### config.mk
export PLATFORM = ihp-sg13g2
export DESIGN_NAME = wheel_odometry_counter
export DESIGN_NICKNAME = d
export VERILOG_FILES = /design/src/rtl/chassis_odo_pkg.sv /design/src/rtl/qei_channel.sv /design/src/rtl/wheel_odometry_counter.sv
export SDC_FILE = /design/constraint.sdc
export NUM_CORES = 1
export LEC_CHECK = 0
export BUFFER_PORTS_ARGS = -buffer_cell sg13g2_buf_2
export CELL_PAD_IN_SITES_DETAIL_PLACEMENT = 0
export CELL_PAD_IN_SITES_GLOBAL_PLACEMENT = 2
export CORE_UTILIZATION = 44
export DETAILED_ROUTE_END_ITERATION = 7
export PLACE_DENSITY = 0.95
export RECOVER_POWER = 25
export REMOVE_ABC_BUFFERS = 1
export SLEW_MARGIN = 10
export SYNTH_ARGS = -nofsm -noshare
export SYNTH_HDL_FRONTEND = slang
export SYNTH_SLANG_ARGS = --single-unit
### constraint.sdc
create_clock -name clk -period 5.7 [get_ports clk]
set_input_delay 0.285 -clock clk [delete_from_list [all_inputs] [get_ports clk]]
set_output_delay 0.285 -clock clk [all_outputs]
set_load 0.02 [all_outputs]
### src/rtl/chassis_odo_pkg.sv
// chassis_odo_pkg
//   Shared types and helpers for the wheel odometry front end.
//   - CNT_W / DLT_W        : running-count and per-window delta widths
//   - SAT_MAX / SAT_MIN    : delta clamp limits
//   - step_e               : decoded quadrature step (none / +1 / -1 / illegal)
//   - qei_decode()         : 4x Gray-code decode of prev -> curr {A,B}
//   - sat_delta()          : clamp a 32-bit modular difference to 16 bits
package chassis_odo_pkg;

    localparam int CNT_W = 32;
    localparam int DLT_W = 16;

    localparam logic signed [DLT_W-1:0] SAT_MAX = 16'sh7FFF;
    localparam logic signed [DLT_W-1:0] SAT_MIN = 16'sh8000;

    // Clamp limits sign-extended to count width for comparison.
    localparam logic signed [CNT_W-1:0] SAT_MAX_W = 32'sd32767;
    localparam logic signed [CNT_W-1:0] SAT_MIN_W = -32'sd32768;

    typedef enum logic [1:0] {
        STEP_NONE = 2'b00,
        STEP_INC  = 2'b01,
        STEP_DEC  = 2'b10,
        STEP_ERR  = 2'b11
    } step_e;

    // Position of {A,B} along the forward sequence 00 -> 01 -> 11 -> 10.
    function automatic logic [1:0] gray_pos(input logic [1:0] ab);
        return {ab[1], ab[1] ^ ab[0]};
    endfunction

    // A position difference of 2 means both bits flipped: direction unknown.
    function automatic step_e qei_decode(input logic [1:0] prev_ab,
                                         input logic [1:0] curr_ab);
        logic [1:0] diff;
        diff = gray_pos(curr_ab) - gray_pos(prev_ab);
        case (diff)
            2'd0:    return STEP_NONE;
            2'd1:    return STEP_INC;
            2'd3:    return STEP_DEC;
            default: return STEP_ERR;
        endcase
    endfunction

    // Input is a modular 32-bit difference, so accumulator wrap is already
    // folded out before the clamp.
    function automatic logic [DLT_W-1:0] sat_delta(input logic [CNT_W-1:0] diff);
        logic signed [CNT_W-1:0] d;
        d = $signed(diff);
        if (d > SAT_MAX_W)      return SAT_MAX;
        else if (d < SAT_MIN_W) return SAT_MIN;
        else                    return diff[DLT_W-1:0];
    endfunction

endpackage

### src/rtl/qei_channel.sv
// qei_channel
//   One quadrature channel: 2-FF synchroniser, optional glitch filter,
//   4x decode, signed 32-bit wrapping accumulator and sticky error flag.
//   Build option: QEI_FILTER_EN adds a per-input stability filter of
//   FILT_LEN cycles between synchroniser and decoder.
// Ports
//   clk, rst_n  clock, async active-low reset
//   enc_a/enc_b raw encoder inputs (asynchronous)
//   clr         sync clear of accumulator, error flag and priming
//   acc_next    accumulator value including this cycle's step
//   err         sticky illegal-transition flag
module qei_channel
    import chassis_odo_pkg::*;
#(
    parameter int FILT_LEN = 4,
    parameter bit DIR      = 1'b0
) (
    input  logic             clk,
    input  logic             rst_n,
    input  logic             enc_a,
    input  logic             enc_b,
    input  logic             clr,
    output logic [CNT_W-1:0] acc_next,
    output logic             err
);

    logic [1:0]       sync1, sync2;
    logic [1:0]       cur_ab;
    logic [1:0]       prev_ab;
    logic             primed;
    logic [CNT_W-1:0] acc;
    step_e            step;
    logic [CNT_W-1:0] step_val;

    // A filter shorter than one cycle has no meaning; refuse to elaborate.
    if (FILT_LEN < 1) begin : g_filt_len_invalid
        filt_len_must_be_positive u_bad ();
    end

    always_ff @(posedge clk or negedge rst_n) begin
        if (!rst_n) begin
            sync1 <= '0;
            sync2 <= '0;
        end else begin
            sync1 <= {enc_a, enc_b};
            sync2 <= sync1;
        end
    end

`ifdef QEI_FILTER_EN
    localparam int FCW = $clog2(FILT_LEN + 1);

    logic [1:0]          filt_q;
    logic [1:0][FCW-1:0] stab_cnt;

    // A bit's filtered value follows the synchronised value only after
    // FILT_LEN consecutive samples that disagree with the current output.
    always_ff @(posedge clk or negedge rst_n) begin
        if (!rst_n) begin
            filt_q   <= '0;
            stab_cnt <= '0;
        end else begin
            for (int i = 0; i < 2; i++) begin
                if (sync2[i] == filt_q[i]) begin
                    stab_cnt[i] <= '0;
                end else if (stab_cnt[i] == FCW'(FILT_LEN - 1)) begin
                    filt_q[i]   <= sync2[i];
                    stab_cnt[i] <= '0;
                end else begin
                    stab_cnt[i] <= stab_cnt[i] + 1'b1;
                end
            end
        end
    end

    assign cur_ab = filt_q;
`else
    assign cur_ab = sync2;
`endif

    // Unprimed: the first sample only establishes the reference state.
    assign step = primed ? qei_decode(prev_ab, cur_ab) : STEP_NONE;

    always_comb begin
        step_val = '0;
        case (step)
            STEP_INC: step_val = DIR ? '1 : CNT_W'(1);
            STEP_DEC: step_val = DIR ? CNT_W'(1) : '1;
            default:  step_val = '0;
        endcase
    end

    assign acc_next = acc + step_val;

    always_ff @(posedge clk or negedge rst_n) begin
        if (!rst_n) begin
            acc     <= '0;
            err     <= 1'b0;
            primed  <= 1'b0;
            prev_ab <= '0;
        end else if (clr) begin
            acc     <= '0;
            err     <= 1'b0;
            primed  <= 1'b0;
            prev_ab <= '0;
        end else begin
            primed  <= 1'b1;
            prev_ab <= cur_ab;
            acc     <= acc_next;
            if (step == STEP_ERR) err <= 1'b1;
        end
    end

endmodule

### src/rtl/wheel_odometry_counter.sv
// wheel_odometry_counter
//   Dual-channel quadrature front end: decodes left/right encoders, keeps
//   signed 32-bit counts, snapshots them on sample_tick and reports
//   saturated 16-bit deltas per window.
//   Build option: QEI_FILTER_EN enables the input stability filter
//   (FILT_LEN cycles) in each channel.
// Ports
//   clk, rst_n          clock, async active-low reset
//   enc_l_a/b, enc_r_a/b encoder inputs (asynchronous)
//   clr                 sync clear of counts, deltas and error flags
//   sample_tick         one-cycle snapshot request
//   left_count          signed left snapshot (y_Global)
//   right_count         signed right snapshot (x_Global)
//   delta_l, delta_r    signed saturated change since previous snapshot
//   count_valid         one-cycle pulse when snapshot/deltas update
//   err_l, err_r        sticky illegal-transition flags
module wheel_odometry_counter
    import chassis_odo_pkg::*;
#(
    parameter int FILT_LEN = 4,
    parameter bit DIR_L    = 1'b0,
    parameter bit DIR_R    = 1'b0
) (
    input  logic                    clk,
    input  logic                    rst_n,
    input  logic                    enc_l_a,
    input  logic                    enc_l_b,
    input  logic                    enc_r_a,
    input  logic                    enc_r_b,
    input  logic                    clr,
    input  logic                    sample_tick,
    output logic signed [CNT_W-1:0] left_count,
    output logic signed [CNT_W-1:0] right_count,
    output logic signed [DLT_W-1:0] delta_l,
    output logic signed [DLT_W-1:0] delta_r,
    output logic                    count_valid,
    output logic                    err_l,
    output logic                    err_r
);

    // Channel 0 = left, channel 1 = right.
    localparam int NUM_CH = 2;

    logic [NUM_CH-1:0]            enc_a, enc_b, err_ch;
    logic [NUM_CH-1:0][CNT_W-1:0] acc_next;
    logic [NUM_CH-1:0][CNT_W-1:0] cnt_q;
    logic [NUM_CH-1:0][DLT_W-1:0] dlt_q;

    assign enc_a = {enc_r_a, enc_l_a};
    assign enc_b = {enc_r_b, enc_l_b};

    for (genvar ch = 0; ch < NUM_CH; ch++) begin : g_ch
        qei_channel #(
            .FILT_LEN (FILT_LEN),
            .DIR      ((ch == 0) ? DIR_L : DIR_R)
        ) u_ch (
            .clk      (clk),
            .rst_n    (rst_n),
            .enc_a    (enc_a[ch]),
            .enc_b    (enc_b[ch]),
            .clr      (clr),
            .acc_next (acc_next[ch]),
            .err      (err_ch[ch])
        );
    end

    // Snapshot takes acc_next so a step landing on the tick cycle is included.
    // clr wins over the snapshot but the tick still produces a valid pulse.
    always_ff @(posedge clk or negedge rst_n) begin
        if (!rst_n) begin
            cnt_q       <= '0;
            dlt_q       <= '0;
            count_valid <= 1'b0;
        end else begin
            count_valid <= sample_tick;
            if (clr) begin
                cnt_q <= '0;
                dlt_q <= '0;
            end else if (sample_tick) begin
                for (int ch = 0; ch < NUM_CH; ch++) begin
                    cnt_q[ch] <= acc_next[ch];
                    dlt_q[ch] <= sat_delta(acc_next[ch] - cnt_q[ch]);
                end
            end
        end
    end

    assign left_count  = cnt_q[0];
    assign right_count = cnt_q[1];
    assign delta_l     = dlt_q[0];
    assign delta_r     = dlt_q[1];
    assign err_l       = err_ch[0];
    assign err_r       = err_ch[1];

endmodule

Word-level counts from Yosys, hierarchy flattened
Index checks and enable logic that the tools add are counted.

Bitwise gates (word level): 4. Reductions and logical operators: 5. Multiplexer cells: 23. Eq/ne operators: 10. $lt $le $gt $ge: 4. $add $sub $neg: 6.

Operators by type and width (number): 2-to-1 mux 32 bit (4); 2-to-1 mux 64 bit (2); one-hot mux 32 bit (2 select lines) (2); adder 32 bit (2); greater-than comparator 32 x 16 -> 1 bit, second input constant (2); less-than comparator 32 x 16 -> 1 bit, second input constant (2); 2-to-1 mux 16 bit (4); subtractor 32 bit (2); == test 2 bit, second input constant (6); one-hot mux 2 bit (3 select lines) (2); == test 2 x 1 -> 1 bit, second input constant (4); 2-to-1 mux 2 bit (4); nonzero test 2 bit (3); 2-to-1 mux 1 bit (5); logical NOT 2 bit (2); subtractor 2 bit (2); bitwise XOR 1 bit (4).

Register bits after elaboration: 176. Input bits: 8. Word-level logic and storage cells: 68.

Longest topological paths before layout
Gate-level depths: netlist of the first run.

Depth after elaboration: 14. Gate-level depth with buffers: 29.

By module
A second synthesis of the first run with hierarchy kept.

Cells, all modules: 1914. Area, all modules: 26073.8 um^2.

Modules (own cells, without submodules): wheel_odometry_counter (times used 1, cells each 1216, seq. area each 4751.9 um^2, area each 15525.3 um^2); qei_channel (times used 2, cells each 349, seq. area each 1959.6 um^2, area each 5274.3 um^2).

Worst setup path before layout of the first run
OpenSTA, ideal clock, no wires.

Path type: reg2reg. From: register g_ch[1].u_ch.sync2[0]. To: register dlt_q (netlist bit delta_r[14]). Path buffers: 8. Period minus slack after synthesis: 3.301 ns. Arrival: 3.176 ns. Data required time: 5.575 ns. Setup slack: 2.399 ns. Stages on the path, launching flop included: 27. Path through: dfrbpq_1 > buf_8 > xor2_1 > buf_8 > or4_1 > a22oi_1 > buf_8 > nor2_2 > o21ai_1 > buf_4 > mux2_2 > xnor2_1 > a221oi_1 > or4_1 > buf_4 > and3_1 > a221oi_1 > buf_4 > buf_16 > xnor2_1 > inv_1 > and4_1 > and4_1 > nand4_1 > nand3_1 > buf_8 > nand3_1.

Cells in the longest elaborated chain, start to end: 14. Elaborated cells between the ends (all ways): 18.

RTL lines: start: declaration (RTL line qei_channel.sv:27) `logic [1:0] sync1, sync2;`; start signal: assignment (RTL line qei_channel.sv:46) `sync2 <= sync1;`; bitwise XOR 1 bit * (RTL line chassis_odo_pkg.sv:29) `return {ab[1], ab[1] ^ ab[0]};`; subtractor 2 bit * (RTL line chassis_odo_pkg.sv:36) `diff = gray_pos(curr_ab) - gray_pos(prev_ab);`; == test 2 bit, or another cell as far along (RTL line chassis_odo_pkg.sv:37) `case (diff)`; one-hot mux 2 bit (3 select lines) * (RTL line chassis_odo_pkg.sv:37); 2-to-1 mux 2 bit * (RTL line qei_channel.sv:82) `assign step = primed ? qei_decode(prev_ab, cur_ab) : STEP_NONE;`; == test 2 bit or == test 2 x 1 -> 1 bit (tied branches) (RTL line qei_channel.sv:86) `case (step)`; one-hot mux 32 bit (2 select lines) * (RTL line qei_channel.sv:86); adder 32 bit * (RTL line qei_channel.sv:93) `assign acc_next = acc + step_val;`; subtractor 32 bit * (RTL line wheel_odometry_counter.sv:82) `dlt_q[ch] <= sat_delta(acc_next[ch] - cnt_q[ch]);`; less-than comparator 32 x 16 -> 1 bit (RTL line chassis_odo_pkg.sv:51) `else if (d < SAT_MIN_W) return SAT_MIN;`; 2-to-1 mux 16 bit (RTL line chassis_odo_pkg.sv:51); 2-to-1 mux 16 bit * (RTL line chassis_odo_pkg.sv:50) `if (d > SAT_MAX_W) return SAT_MAX;`; 2-to-1 mux 32 bit * (RTL line wheel_odometry_counter.sv:79) `end else if (sample_tick) begin`; 2-to-1 mux 32 bit * (RTL line wheel_odometry_counter.sv:76) `if (clr) begin`; end signal: indexed assignment (RTL line wheel_odometry_counter.sv:82); end: declaration (RTL line wheel_odometry_counter.sv:47) `logic [NUM_CH-1:0][DLT_W-1:0] dlt_q;`.

Mark *: on every way between the ends. The rest lies on a longest branch, timed or not. The select of a mux whose other input is x is not followed. A chain may end at the register's enable or synchronous reset.

Worst setup path after layout of the first run
From: register g_ch[1].u_ch.sync2[1]. To: register dlt_q (netlist bit delta_r[2]).

Cells in the longest elaborated chain, start to end: 14. Elaborated cells between the ends (all ways): 18.

RTL lines (RTL line): bitwise XOR 1 bit (chassis_odo_pkg.sv:29); subtractor 2 bit * (chassis_odo_pkg.sv:36); == test 2 bit, or another cell as far along (chassis_odo_pkg.sv:37); one-hot mux 2 bit (3 select lines) * (chassis_odo_pkg.sv:37); 2-to-1 mux 2 bit * (qei_channel.sv:82); == test 2 bit or == test 2 x 1 -> 1 bit (tied branches) (qei_channel.sv:86); one-hot mux 32 bit (2 select lines) * (qei_channel.sv:86); adder 32 bit * (qei_channel.sv:93); subtractor 32 bit * (wheel_odometry_counter.sv:82); less-than comparator 32 x 16 -> 1 bit (chassis_odo_pkg.sv:51); 2-to-1 mux 16 bit (chassis_odo_pkg.sv:51); 2-to-1 mux 16 bit * (chassis_odo_pkg.sv:50); 2-to-1 mux 32 bit * (wheel_odometry_counter.sv:79); 2-to-1 mux 32 bit * (wheel_odometry_counter.sv:76).

Marks and branches as above.

==> key figures, run 1 <==
Route
  • Routed WL: ~60,000 µm
  • DRC violations left: 0
  • Per-cell routed wire length: between 20 and 30 µm
  • Iteration-0 DRC Markers: 800
  • Post-route ant nets: 0
  • WL Metal2: 30,800 µm
  • Vias per cell: a little under 7
  • DR vias: ~14,000
  • Wire length on Metal4: 2090 µm
  • DR WL Metal3: 26,100 µm
  • Uppermost layer routed: Metal5
  • DR pass1 iterations: 5

Synthesis
  • Synth unique cells: 42
  • Seq/Total Area, Yosys: 0.305
  • Synthesis-stage register bit count: ~180
  • Top post-synthesis cells by count: 177 x nor2_1, 176 x dfrbpq_1, 151 x buf_1, 139 x nand2_1, 121 x o21ai_1
  • Synth Flop Type: dfrbpq_1
  • Avg Cell Area, Syn: 13.7 µm²
  • Synth warn: 1
  • Post-Synthesis Cells: 2,067
  • Synth area leaders: dfrbpq_1 30%, xnor2_1 6.1%, mux2_1 5.4%
  • Top-area cell type share of the netlist area: 0.305
  • Mapped cell area: 28,300 µm²
  • Synth area leader: dfrbpq_1
  • Top-count cell post-synth: nor2_1

Min path
  • Hold Crit Depth: 0
  • Hold Path Sink: g_ch[1].u_ch.cur_ab[1]
  • Hold path startpoint: g_ch[1].u_ch.sync1[1]
  • Min-Delay Path Class: reg -> reg

Timing
  • Slew of the pin with the lowest slew margin: just under 500 ps
  • Slew margin rel.: 0.808
  • Clock skew: about 11 ps
  • Setup repair after global routing missed its margin: no
  • Period minus WS final: around 4700 ps
  • Tcrit/Tclk final: 0.823
  • Final hold vios: 0
  • Setup TNS: 0 ps
  • Pins over their fanout limit: 1
  • Final setup fails: 0
  • Slew Viols, Final: 0
  • Max frequency: about 210 MHz

Pwr
  • PD cells: slightly below 200 nW/µm²
  • Maximum VDD drop: roughly 2.7 mV
  • Leak Pwr: 2270 nW

Clock tree
  • H-tree depth: 5
  • Clk slew on worst S/H paths: roughly 30 ps
  • Later-pin clock latency in the skew report: between 300 and 400 ps
  • Root Driver: buf_8
  • Setup bufs post-CTS: 0
  • Sink Count: about 180
  • Clock Tree Buf Depth: 3
  • CTS Buf Count: between 40 and 50
  • TritonCTS clock tree: built

Layout
  • Layout Cells excl Fill: ~2,100
  • Area delta synth->final: 2.25%
  • FILL cells: between 3,000 and 4,000
  • Final nets: 2,083
  • Area of the multi-input gates: around 16,000 µm²
  • Share of cells above drive strength 1: 0.0905
  • # diodes: 0
  • Register Area: ~8600 µm²

Floorplanning
  • Row cnt: 66
  • Initial cell density of the core: 0.448
  • Core box area: about 63,000 µm²
  • N_taps: 0
  • Die Wd: around 290 µm
  • # IOs: ~110
  • Die ar.: ~83,000 µm²
  • Chip height: ~290 µm

Worst setup path
  • Reg-to-reg startpoint: g_ch[1].u_ch.cur_ab[1]
  • Flop-to-flop setup slack: roughly 1000 ps
  • Critical Path End Type: flip-flop
  • Crit path DAT: 4950 ps
  • Crit Path Class: reg -> reg
  • Cells along the critical path: xnor2_1, nand4_1, a22oi_1, nor2_2, o21ai_1, mux2_2, xnor2_1, a221oi_1, or4_1, and3_1, a221oi_1, buf_1, o21ai_1, o21ai_1, a21oi_2, xnor2_1, o21ai_1, buf_1, nand3_1, nand3_1
  • Worst Path Max Fanout: 8
  • Crit path max-delay cell type: o21ai_1
  • CP most frequent cell: o21ai_1
  • Worst EP required: 5950 ps
  • CP Launch Type: flip-flop
  • R2R cell count: 20
  • Slowest stage delay, CP: 390 ps
  • FF-to-FF End: delta_r[2]

GRT
  • Largest net degree at the start of global routing: 17
  • First-pass GRT wire length: ~92,000 µm
  • Total gr overflow: 0
  • Initial antenna violation count: 0
  • Number of global-route vias before repair: roughly 14,000
  • GRT Total Usage: 0.0911

Placed design
  • Placed Cells incl. Taps: ~2,000
  • I/O Buffers: roughly 110
  • DP Wirelength: between 40,000 and 50,000 µm
  • GP Congestion: slightly above 0.5

Job
  • Max Cap Viol: 0

Outcome
  • Failing checks: max-fanout violations
  • Outcome: complete, but fails checks
-- timing repair --
item / in CTS / in global routing
gates resized for setup: 0 / 0
setup endpoints to repair: 0 / 0
hold buffers: 5 / 0
hold endpoints to repair: 5 / 0
-- cell usage in the layout (no fill, tap or decap), types with 36 or more instances in the layout --
| master | count |
|---|---|
| nor2_1 | 177 |
| xnor2_1 | 118 |
| nor2b_1 | 40 |
| buf_2 | 84 |
| xor2_1 | 50 |
| mux2_1 | 84 |
| dfrbpq_1 | 176 |
| nor3_1 | 67 |
| inv_1 | 106 |
| a21o_1 | 38 |
| a21oi_1 | 111 |
| nand3_1 | 98 |
| nand2_1 | 139 |
| and2_1 | 92 |
| nand2b_1 | 42 |
| o21ai_1 | 121 |
| buf_1 | 139 |
| nand4_1 | 51 |
| nor4_1 | 36 |
-- metrics by stage --
| step | utilization | hold slack [ps] | setup WS (ps) | area [µm²] | power, W |
|---|---|---|---|---|---|
| finish | 0.458 | 192 | 1010 | 28900 | 0.00568 |
| global route | 0.458 | 199 | 562 | 28900 | 0.00602 |
| CTS | 0.459 | 138 | 1020 | 29000 | 0.00569 |
| detailed placement | 0.432 | 184 | 1060 | 27300 | 0.00441 |
| global placement | 0.432 | 184 | 1230 | 27300 | 0.00437 |
| floorplan | - | 184 | 1210 | 25500 | 0.00378 |
-- final cells by class --
type / count / share of cell area
Multi-Input combinational cell: 1529 / 0.566
Sequential cell: 176 / 0.298
Timing Repair Buffer: 228 / 0.0641
Clock buffer: 49 / 0.0520
Inverter: 91 / 0.0172
Clock inverter: 16 / 0.00301
-- logic make-up after synthesis --
| family | count (synthesis) | share of synthesized area |
|---|---|---|
| buffers and inverters | 362 | 0.117 |
| AOI/OAI and AO/OA | 350 | 0.128 |
| DFF | 176 | 0.305 |
| muxes | 89 | 0.0574 |
| xor gates and xnor gates | 168 | 0.0862 |
| and+or+nand+nor | 922 | 0.306 |
-- per-layer routing --
layer,vias to the layer above,GRT usage
Metal1,7172,-
Metal2,6642,0.226
Metal3,360,0.145
Metal4,2,0.00220
Metal5,-,0
-- how the worst max path moves through the flow --
stage                                      start    endpoint  slack (ps)  depth (start not counted)
final                     g_ch[1].u_ch.cur_ab[1]  delta_r[2]        1010                         20
after global routing      g_ch[1].u_ch.cur_ab[0]  delta_r[1]         560                         20
after CTS                 g_ch[1].u_ch.cur_ab[0]  delta_r[2]        1020                         20
after detailed placement  g_ch[1].u_ch.cur_ab[0]  delta_r[2]        1060                         20
after global placement    g_ch[1].u_ch.cur_ab[1]  delta_r[3]        1230                         20
after floorplan           g_ch[1].u_ch.cur_ab[1]  delta_r[0]        1210                         18
-- critical path, delay by kind of cell (launching register included) --
| kind | cells | cell delay [ps] |
|---|---|---|
| flip-flops | 1 | 230 |
| buffers and inverters | 2 | 500 |
| XOR/XNOR | 3 | 640 |
| AND/OR/NAND/NOR | 6 | 950 |
| multiplexers | 1 | 280 |
| AO/OA/AOI/OAI | 8 | 1960 |
-- where the power goes --
part | switching, W | internal [W] | total (W)
combinational | 0.00137 | 0.000934 | 0.00230
clock | 0.000440 | 0.000842 | 0.00128
sequential | 0.000138 | 0.00195 | 0.00209
-- state kept, by name (all words and copies together) (netlist names) --
| signal | count |
|---|---|
| g_ch.u_ch.prev_ab | 4 |
| delta_r | 16 |
| g_ch.u_ch.err | 2 |
| count_valid | 1 |
| g_ch.u_ch.sync1 | 4 |
| left_count | 32 |
| right_count | 32 |
| g_ch.u_ch.cur_ab | 4 |
| g_ch.u_ch.acc | 64 |
| g_ch.u_ch.primed | 1 |
| delta_l | 16 |
Note: power is estimated with default switching activity, not from simulation.
==> run 2, diff against run 1 <==
--- a/config.mk
+++ b/config.mk
@@ -8,9 +8,9 @@
 export BUFFER_PORTS_ARGS = -buffer_cell sg13g2_buf_2
 export CELL_PAD_IN_SITES_DETAIL_PLACEMENT = 0
 export CELL_PAD_IN_SITES_GLOBAL_PLACEMENT = 2
-export CORE_UTILIZATION = 44
+export CORE_UTILIZATION = 40
 export DETAILED_ROUTE_END_ITERATION = 7
-export PLACE_DENSITY = 0.95
+export PLACE_DENSITY = 0.92
 export RECOVER_POWER = 25
 export REMOVE_ABC_BUFFERS = 1
 export SLEW_MARGIN = 10
==> constraint.sdc (replaced) <==
create_clock -name clk -period 4.8 [get_ports clk]
set_input_delay 0.24 -clock clk [delete_from_list [all_inputs] [get_ports clk]]
set_output_delay 0.24 -clock clk [all_outputs]
set_load 0.02 [all_outputs]
==> key figures, run 2 (synthesis results as in run 1) <==
Outcome
  • Outcome: complete, but fails checks
  • Failing checks: max-fanout violations

Clock tree
  • TritonCTS clock tree: built
  • H-tree depth: 5 (unchanged)
  • Sink Count: 176 (unchanged)
  • Root Driver: buf_8
  • Later-pin clock latency in the skew report: 380 ps (about the same)
  • Clk slew on worst S/H paths: 30 ps (about the same)
  • CTS Buf Count: 49 (unchanged)
  • Clock Tree Buf Depth: 3 (unchanged)

Layout
  • Area delta synth->final: 2.75%
  • Share of cells above drive strength 1: 0.101 (+0.0108)
  • Layout Cells excl Fill: 2,103 (+0.67%)
  • Commonest non-fill, non-tap cell in the layout: nor2_1
  • Area of the multi-input gates: 16,400 µm² (unchanged)
  • Final instance area: 29,100 µm² (+0.49%)
  • Final nets: 2,097 (+0.67%)
  • Register Area: 8620 µm² (unchanged)
  • FILL cells: 4,337 (+12%)
  • # diodes: 0 (unchanged)
  • Reg with most FFs: g_ch.u_ch.acc
  • Most frequent cells in the layout: 177 x nor2_1, 176 x dfrbpq_1, 139 x nand2_1
  • Max reg flops: 64 (unchanged)

Pwr
  • Switching Share: 0.345 (+0.00207)
  • Maximum VDD drop: 6.20 mV (+130%)
  • Power share of the combinational group: 0.414 (+0.009)
  • Leak Pwr: 2650 nW (+17%)
  • Psw: 0.00235 W (+21%)
  • Clock network power share: 0.223 (-0.003)
  • Internal power: 0.00447 W (+20%)
  • Sequential Power Share: 0.364 (-0.005)
  • PD cells: 235 nW/µm² (+20%)

GRT
  • GRT Total Usage: 0.0859 (-0.00523)
  • Initial antenna violation count: 0 (unchanged)
  • Largest net degree at the start of global routing: 17 (unchanged)
  • First-pass GRT wire length: 93,500 µm (+1.3%)
  • Number of global-route vias before repair: 14,000 (+0.56%)
  • Total gr overflow: 0 (unchanged)

Timing
  • Final hold vios: 0 (unchanged)
  • Final setup fails: 0 (unchanged)
  • Max frequency: 230 MHz (+7.8%)
  • Tcrit/Tclk final: 0.907 (+0.0833)
  • Slew margin rel.: 0.762 (-0.0460)
  • Slew of the pin with the lowest slew margin: 597 ps (+115 ps)
  • Slew Viols, Final: 0 (unchanged)
  • Pins over their fanout limit: 1 (unchanged)
  • Final setup margin: 448 ps (-559 ps)
  • Period minus WS final: 4350 ps (-341 ps)
  • Clock skew: 11.3 ps (+0.145 ps)

Worst setup path
  • CP Launch Type: flip-flop
  • Flop-to-flop setup slack: 450 ps (-560 ps)
  • Worst EP required: 5050 ps (-900 ps)
  • Worst Path Max Fanout: 8 (unchanged)
  • Crit path DAT: 4600 ps (-350 ps)
  • Critical Path End Type: flip-flop
  • Crit Path Class: reg -> reg

Placed design
  • GP Congestion: 0.532 (+5.7%)
  • Placed Cells incl. Taps: 2,029 (+0.50%)
  • DP Wirelength: 48,400 µm (+2.1%)
  • Area after DPL: 27,400 µm² (+0.31%)
  • Dpl ws: 231 ps (-828 ps)
  • I/O Buffers: 106 (unchanged)

Job
  • Max Cap Viol: 0 (unchanged)

Floorplanning
  • Die ar.: 90,500 µm² (+8.8%)
  • # IOs: 107 (unchanged)
  • Chip height: 301 µm (+4.3%)
  • N_taps: 0 (unchanged)
  • Row cnt: 69 (+4.5%)
  • Die Wd: 301 µm (+4.3%)
  • Initial cell density of the core: 0.408 (-0.0396)
  • Core box area: 69,200 µm² (+9.7%)

Route
  • Iteration-0 DRC Markers: 802 (+0.25%)
  • Vias per cell: 6.77 (-0.31%)
  • Post-route ant nets: 0 (unchanged)
  • Per-cell routed wire length: 28.5 µm (+1.0%)
  • DRC violations left: 0 (unchanged)
  • Routed WL: 59,900 µm (+1.7%)
  • DR pass1 iterations: 5 (unchanged)
  • DR vias: 14,200 (+0.36%)

Min path
  • Min-Delay Path Class: in -> reg
run 2: changes by cell type in the layout (fill, tap and decap cells not counted):
| cell | change |
|---|---|
| buf_1 | -9 |
| buf_4 | +1 |
| dlygate4sd3_1 | -1 |
| buf_2 | +23 |
run 2: per-stage QoR:
stage                     TNS (ps)   util  power, W  hold slack, ps
after floorplan                  0      -   0.00449             184
after global placement           0  0.395   0.00524             185
after detailed placement         0  0.395   0.00529             184
after CTS                        0  0.419   0.00681            71.5
after global routing          -104  0.420   0.00725             134
final                            0  0.420   0.00683             154
run 2: timing repair:
action / 4_1_cts / 5_1_grt
resized for setup: 0 / 0
endpoints found under the hold margin: 4 / 0
endpoints found under the setup margin: 0 / 15
setup buffers: 0 / 5
hold buffers: 4 / 0
run 2: final timing paths:
kind | start | end | cells after the start
min in group asynchronous | rst_n | right_count[27] | 1
min | clr | g_ch[1].u_ch.acc[19] | 2
max in group asynchronous | rst_n | delta_l[5] | 6
min reg2reg | g_ch[1].u_ch.sync1[1] | g_ch[1].u_ch.cur_ab[1] | 0
max reg2reg | g_ch[0].u_ch.cur_ab[0] | delta_l[13] | 21
max | g_ch[0].u_ch.cur_ab[0] | delta_l[13] | 21
run 2: worst max-delay path: stages, from the launching register on:
cell	delay, ps
dfrbpq_1	230
xor2_1	290
nor3_1	170
buf_1	140
buf_1	140
nor4_1	180
nand3_1	120
mux2_1	160
xor2_1	190
xnor2_1	310
nor4_1	150
a221oi_1	510
xnor2_1	180
nor3_1	110
a21o_1	100
nand4_1	110
or4_1	250
nor4_1	130
nand4_1	420
buf_2	220
nand3_1	60
o21ai_1	50
run 2: area by class of cell:
type / instances / share of cell area
inverter: 91 / 0.0171
timing repair buffer: 242 / 0.0686
sequential: 176 / 0.297
clock inverter: 16 / 0.00300
multi-input combinational: 1529 / 0.563
clock buffer: 49 / 0.0518
run 2: routing by layer:
| metal | track usage | up-vias | routed length (µm) |
|---|---|---|---|
| Metal1 | - | 7199 | - |
| Metal2 | 0.207 | 6655 | 30700 |
| Metal3 | 0.141 | 371 | 27200 |
| Metal4 | 0.00146 | 2 | 2050 |
| Metal5 | 0 | - | 9 |
run 2: power by group through the flow:
stage	Sequential, W	Clock [W]	Combinational [W]
floorplan	0.00256	0	0.00192
global placement	0.00250	0	0.00274
detailed placement	0.00250	0	0.00279
CTS	0.00249	0.00153	0.00280
global route	0.00251	0.00160	0.00314
finish	0.00248	0.00152	0.00283
==> run 3, diff against run 2 <==
--- a/config.mk
+++ b/config.mk
@@ -8,9 +8,10 @@
 export BUFFER_PORTS_ARGS = -buffer_cell sg13g2_buf_2
 export CELL_PAD_IN_SITES_DETAIL_PLACEMENT = 0
 export CELL_PAD_IN_SITES_GLOBAL_PLACEMENT = 2
-export CORE_UTILIZATION = 40
+export CORE_UTILIZATION = 41
+export CTS_BUF_LIST = sg13g2_buf_8
 export DETAILED_ROUTE_END_ITERATION = 7
-export PLACE_DENSITY = 0.92
+export PLACE_DENSITY = 0.94
 export RECOVER_POWER = 25
 export REMOVE_ABC_BUFFERS = 1
 export SLEW_MARGIN = 10
==> key figures, run 3 (synthesis results as in run 1) <==
Layout
  • Share of cells above drive strength 1: 0.0960 (-0.00528)
  • Most frequent cells in the layout: 177 x nor2_1, 176 x dfrbpq_1, 143 x buf_1
  • Final instance area: 28,700 µm² (-1.2%)
  • Area delta synth->final: 1.51%
  • # diodes: 0 (unchanged)
  • Reg with most FFs: g_ch.u_ch.acc
  • FILL cells: 4,323 (-0.32%)
  • Final nets: 2,098 (+0.048%)
  • Max reg flops: 64 (unchanged)
  • Commonest non-fill, non-tap cell in the layout: nor2_1

Clock tree
  • Later-pin clock latency in the skew report: 320 ps (-60 ps)
  • Sink Count: 176 (unchanged)
  • Clock Tree Buf Depth: 3 (unchanged)
  • CTS Buf Count: 49 (unchanged)
  • TritonCTS clock tree: built
  • Root Driver: buf_8
  • Clk slew on worst S/H paths: 30 ps (about the same)
  • H-tree depth: 5 (unchanged)

Floorplanning
  • Chip height: 298 µm (-1.1%)
  • Die ar.: 88,600 µm² (-2.2%)
  • Core box area: 68,400 µm² (-1.3%)
  • Row cnt: 69 (unchanged)
  • N_taps: 0 (unchanged)
  • Die Wd: 298 µm (-1.1%)
  • Initial cell density of the core: 0.414 (+0.00524)
  • # IOs: 107 (unchanged)

Worst setup path
  • Crit Path Class: reg -> reg
  • Worst path depth: 20 (-4.8%)
  • Worst Path Max Fanout: 8 (unchanged)
  • Flop-to-flop setup slack: 440 ps (about the same)
  • Crit path DAT: 4540 ps (-60 ps)
  • Critical Path End Type: flip-flop
  • Cells along the critical path: inv_2, buf_1, nor3_2, buf_1, buf_1, o21ai_1, and4_1, xnor2_1, a221oi_1, nand2b_1, nor4_2, nand2_1, nor3_2, nor3_1, o21ai_1, a22oi_1, nor4_2, a21oi_1, buf_1, o21ai_1
  • CP Launch Type: flip-flop
  • CP most frequent cell: buf_1
  • R2R cell count: 20 (-4.8%)
  • Slowest stage delay, CP: 350 ps (-160 ps)
  • Worst EP required: 4980 ps (-70 ps)
  • Delay-heaviest family, CP: simple AND/OR/NAND/NOR gates
  • WP buf/inv: 5 (+2)
  • Crit path max-delay cell type: a221oi_1

Route
  • Wire length on Metal4: 2300 µm (+12%)
  • DRC violations left: 0 (unchanged)
  • WL Metal2: 31,400 µm (+2.3%)
  • Post-route ant nets: 0 (unchanged)
  • Routed WL: 60,800 µm (+1.4%)
  • Per-cell routed wire length: 28.9 µm (+1.4%)
  • DR WL Metal3: 27,100 µm (-0.37%)
  • DR pass1 iterations: 5 (unchanged)
  • Iteration-0 DRC Markers: 854 (+6.5%)
  • DR vias: 14,300 (+0.73%)
  • Vias per cell: 6.81 (+0.68%)

Timing
  • Period minus WS final: 4360 ps (+3.49 ps)
  • Tcrit/Tclk final: 0.907 (about the same)
  • Setup TNS: 0 ps (unchanged)
  • Slew margin rel.: 0.770 (+0.00836)
  • Pins over their fanout limit: 1 (unchanged)
  • Clock skew: 8.54 ps (-2.73 ps)
  • Slew Viols, Final: 0 (unchanged)
  • Max frequency: 230 MHz (about the same)
  • Setup repair after global routing missed its margin: no
  • Final hold vios: 0 (unchanged)
  • Final setup fails: 0 (unchanged)
  • Slew of the pin with the lowest slew margin: 576 ps (-21.0 ps)
  • Final setup margin: 444 ps (-3.49 ps)

GRT
  • Total gr overflow: 0 (unchanged)
  • Largest net degree at the start of global routing: 17 (unchanged)
  • Initial antenna violation count: 1 (+1)
  • First-pass GRT wire length: 94,600 µm (+1.2%)
  • GRT Total Usage: 0.0887 (+0.00283)
  • Number of global-route vias before repair: 14,200 (+1.6%)

Pwr
  • PD cells: 228 nW/µm² (-2.9%)
  • Maximum VDD drop: 6.79 mV (+9.7%)
  • Tot Pwr: 0.00655 W (-4.1%)
  • Leak Pwr: 2600 nW (-2.0%)

Placed design
  • DP Wirelength: 48,900 µm (+1.1%)
  • Area after DPL: 27,400 µm² (about the same)
  • I/O Buffers: 106 (unchanged)
  • Dpl ws: 260 ps (+29.5 ps)
  • GP Congestion: 0.490 (-7.9%)

Min path
  • Hold Crit Depth: 0 (-2)
  • Min-Delay Path Class: reg -> reg

Outcome
  • Failing checks: max-fanout violations
  • Outcome: complete, but fails checks

Job
  • Max Cap Viol: 0 (unchanged)
run 3: final timing paths:
path | start | end
setup / recovery | g_ch[1].u_ch.primed | delta_l[10]
hold / removal | g_ch[1].u_ch.sync1[0] | g_ch[1].u_ch.cur_ab[0]
setup reg to reg | g_ch[1].u_ch.primed | delta_l[10]
hold reg to reg | g_ch[1].u_ch.sync1[0] | g_ch[1].u_ch.cur_ab[0]
max in group asynchronous | rst_n | delta_l[3]
min in group asynchronous | rst_n | right_count[29]
run 3: report_power, final:
group / internal (W) / switching (W)
Clock: 0.000758 / 0.000480
Combinational: 0.00115 / 0.00167
Sequential: 0.00232 / 0.000164
Total: 0.00423 / 0.00232
run 3: per-stage QoR:
stage | utilization | hold WS (ps) | std cells
final | 0.420 | 190 | 2104
after global routing | 0.420 | 191 | 2104
after CTS | 0.419 | 186 | 2096
after detailed placement | 0.400 | 184 | 2027
after global placement | 0.400 | 185 | 2027
after floorplan | - | 184 | 1796
run 3: layout make-up:
cell class                 instances  area, µm²  share of cell area
inverter                          91        497              0.0173
clock buffer                      49       1160              0.0403
sequential                       176       8620               0.300
clock inverter                    16       87.1             0.00303
timing repair buffer             243       1980              0.0691
multi-input combinational       1529      16400               0.570
run 3: timing repair:
action	in CTS	in global routing
setup endpoints to repair	0	31
hold buffers	4	0
hold endpoints to repair	4	0
resized for setup	0	1
setup buffers	0	8
run 3: worst reg2reg max path: stages (launching register included):
cell	delay, ps
dfrbpq_1	300
inv_2	120
buf_1	150
nor3_2	230
buf_1	220
buf_1	210
o21ai_1	180
and4_1	200
xnor2_1	120
a221oi_1	350
nand2b_1	310
nor4_2	220
nand2_1	100
nor3_2	140
nor3_1	80
o21ai_1	250
a22oi_1	150
nor4_2	290
a21oi_1	290
buf_1	180
o21ai_1	110
run 3: layer usage:
layer | up-vias | track usage | share of wire
Metal3 | 445 | 0.143 | 0.45
Metal5 | - | 0 | 0.00023
Metal1 | 7192 | - | -
Metal2 | 6692 | 0.218 | 0.52
Metal4 | 2 | 0.00140 | 0.038
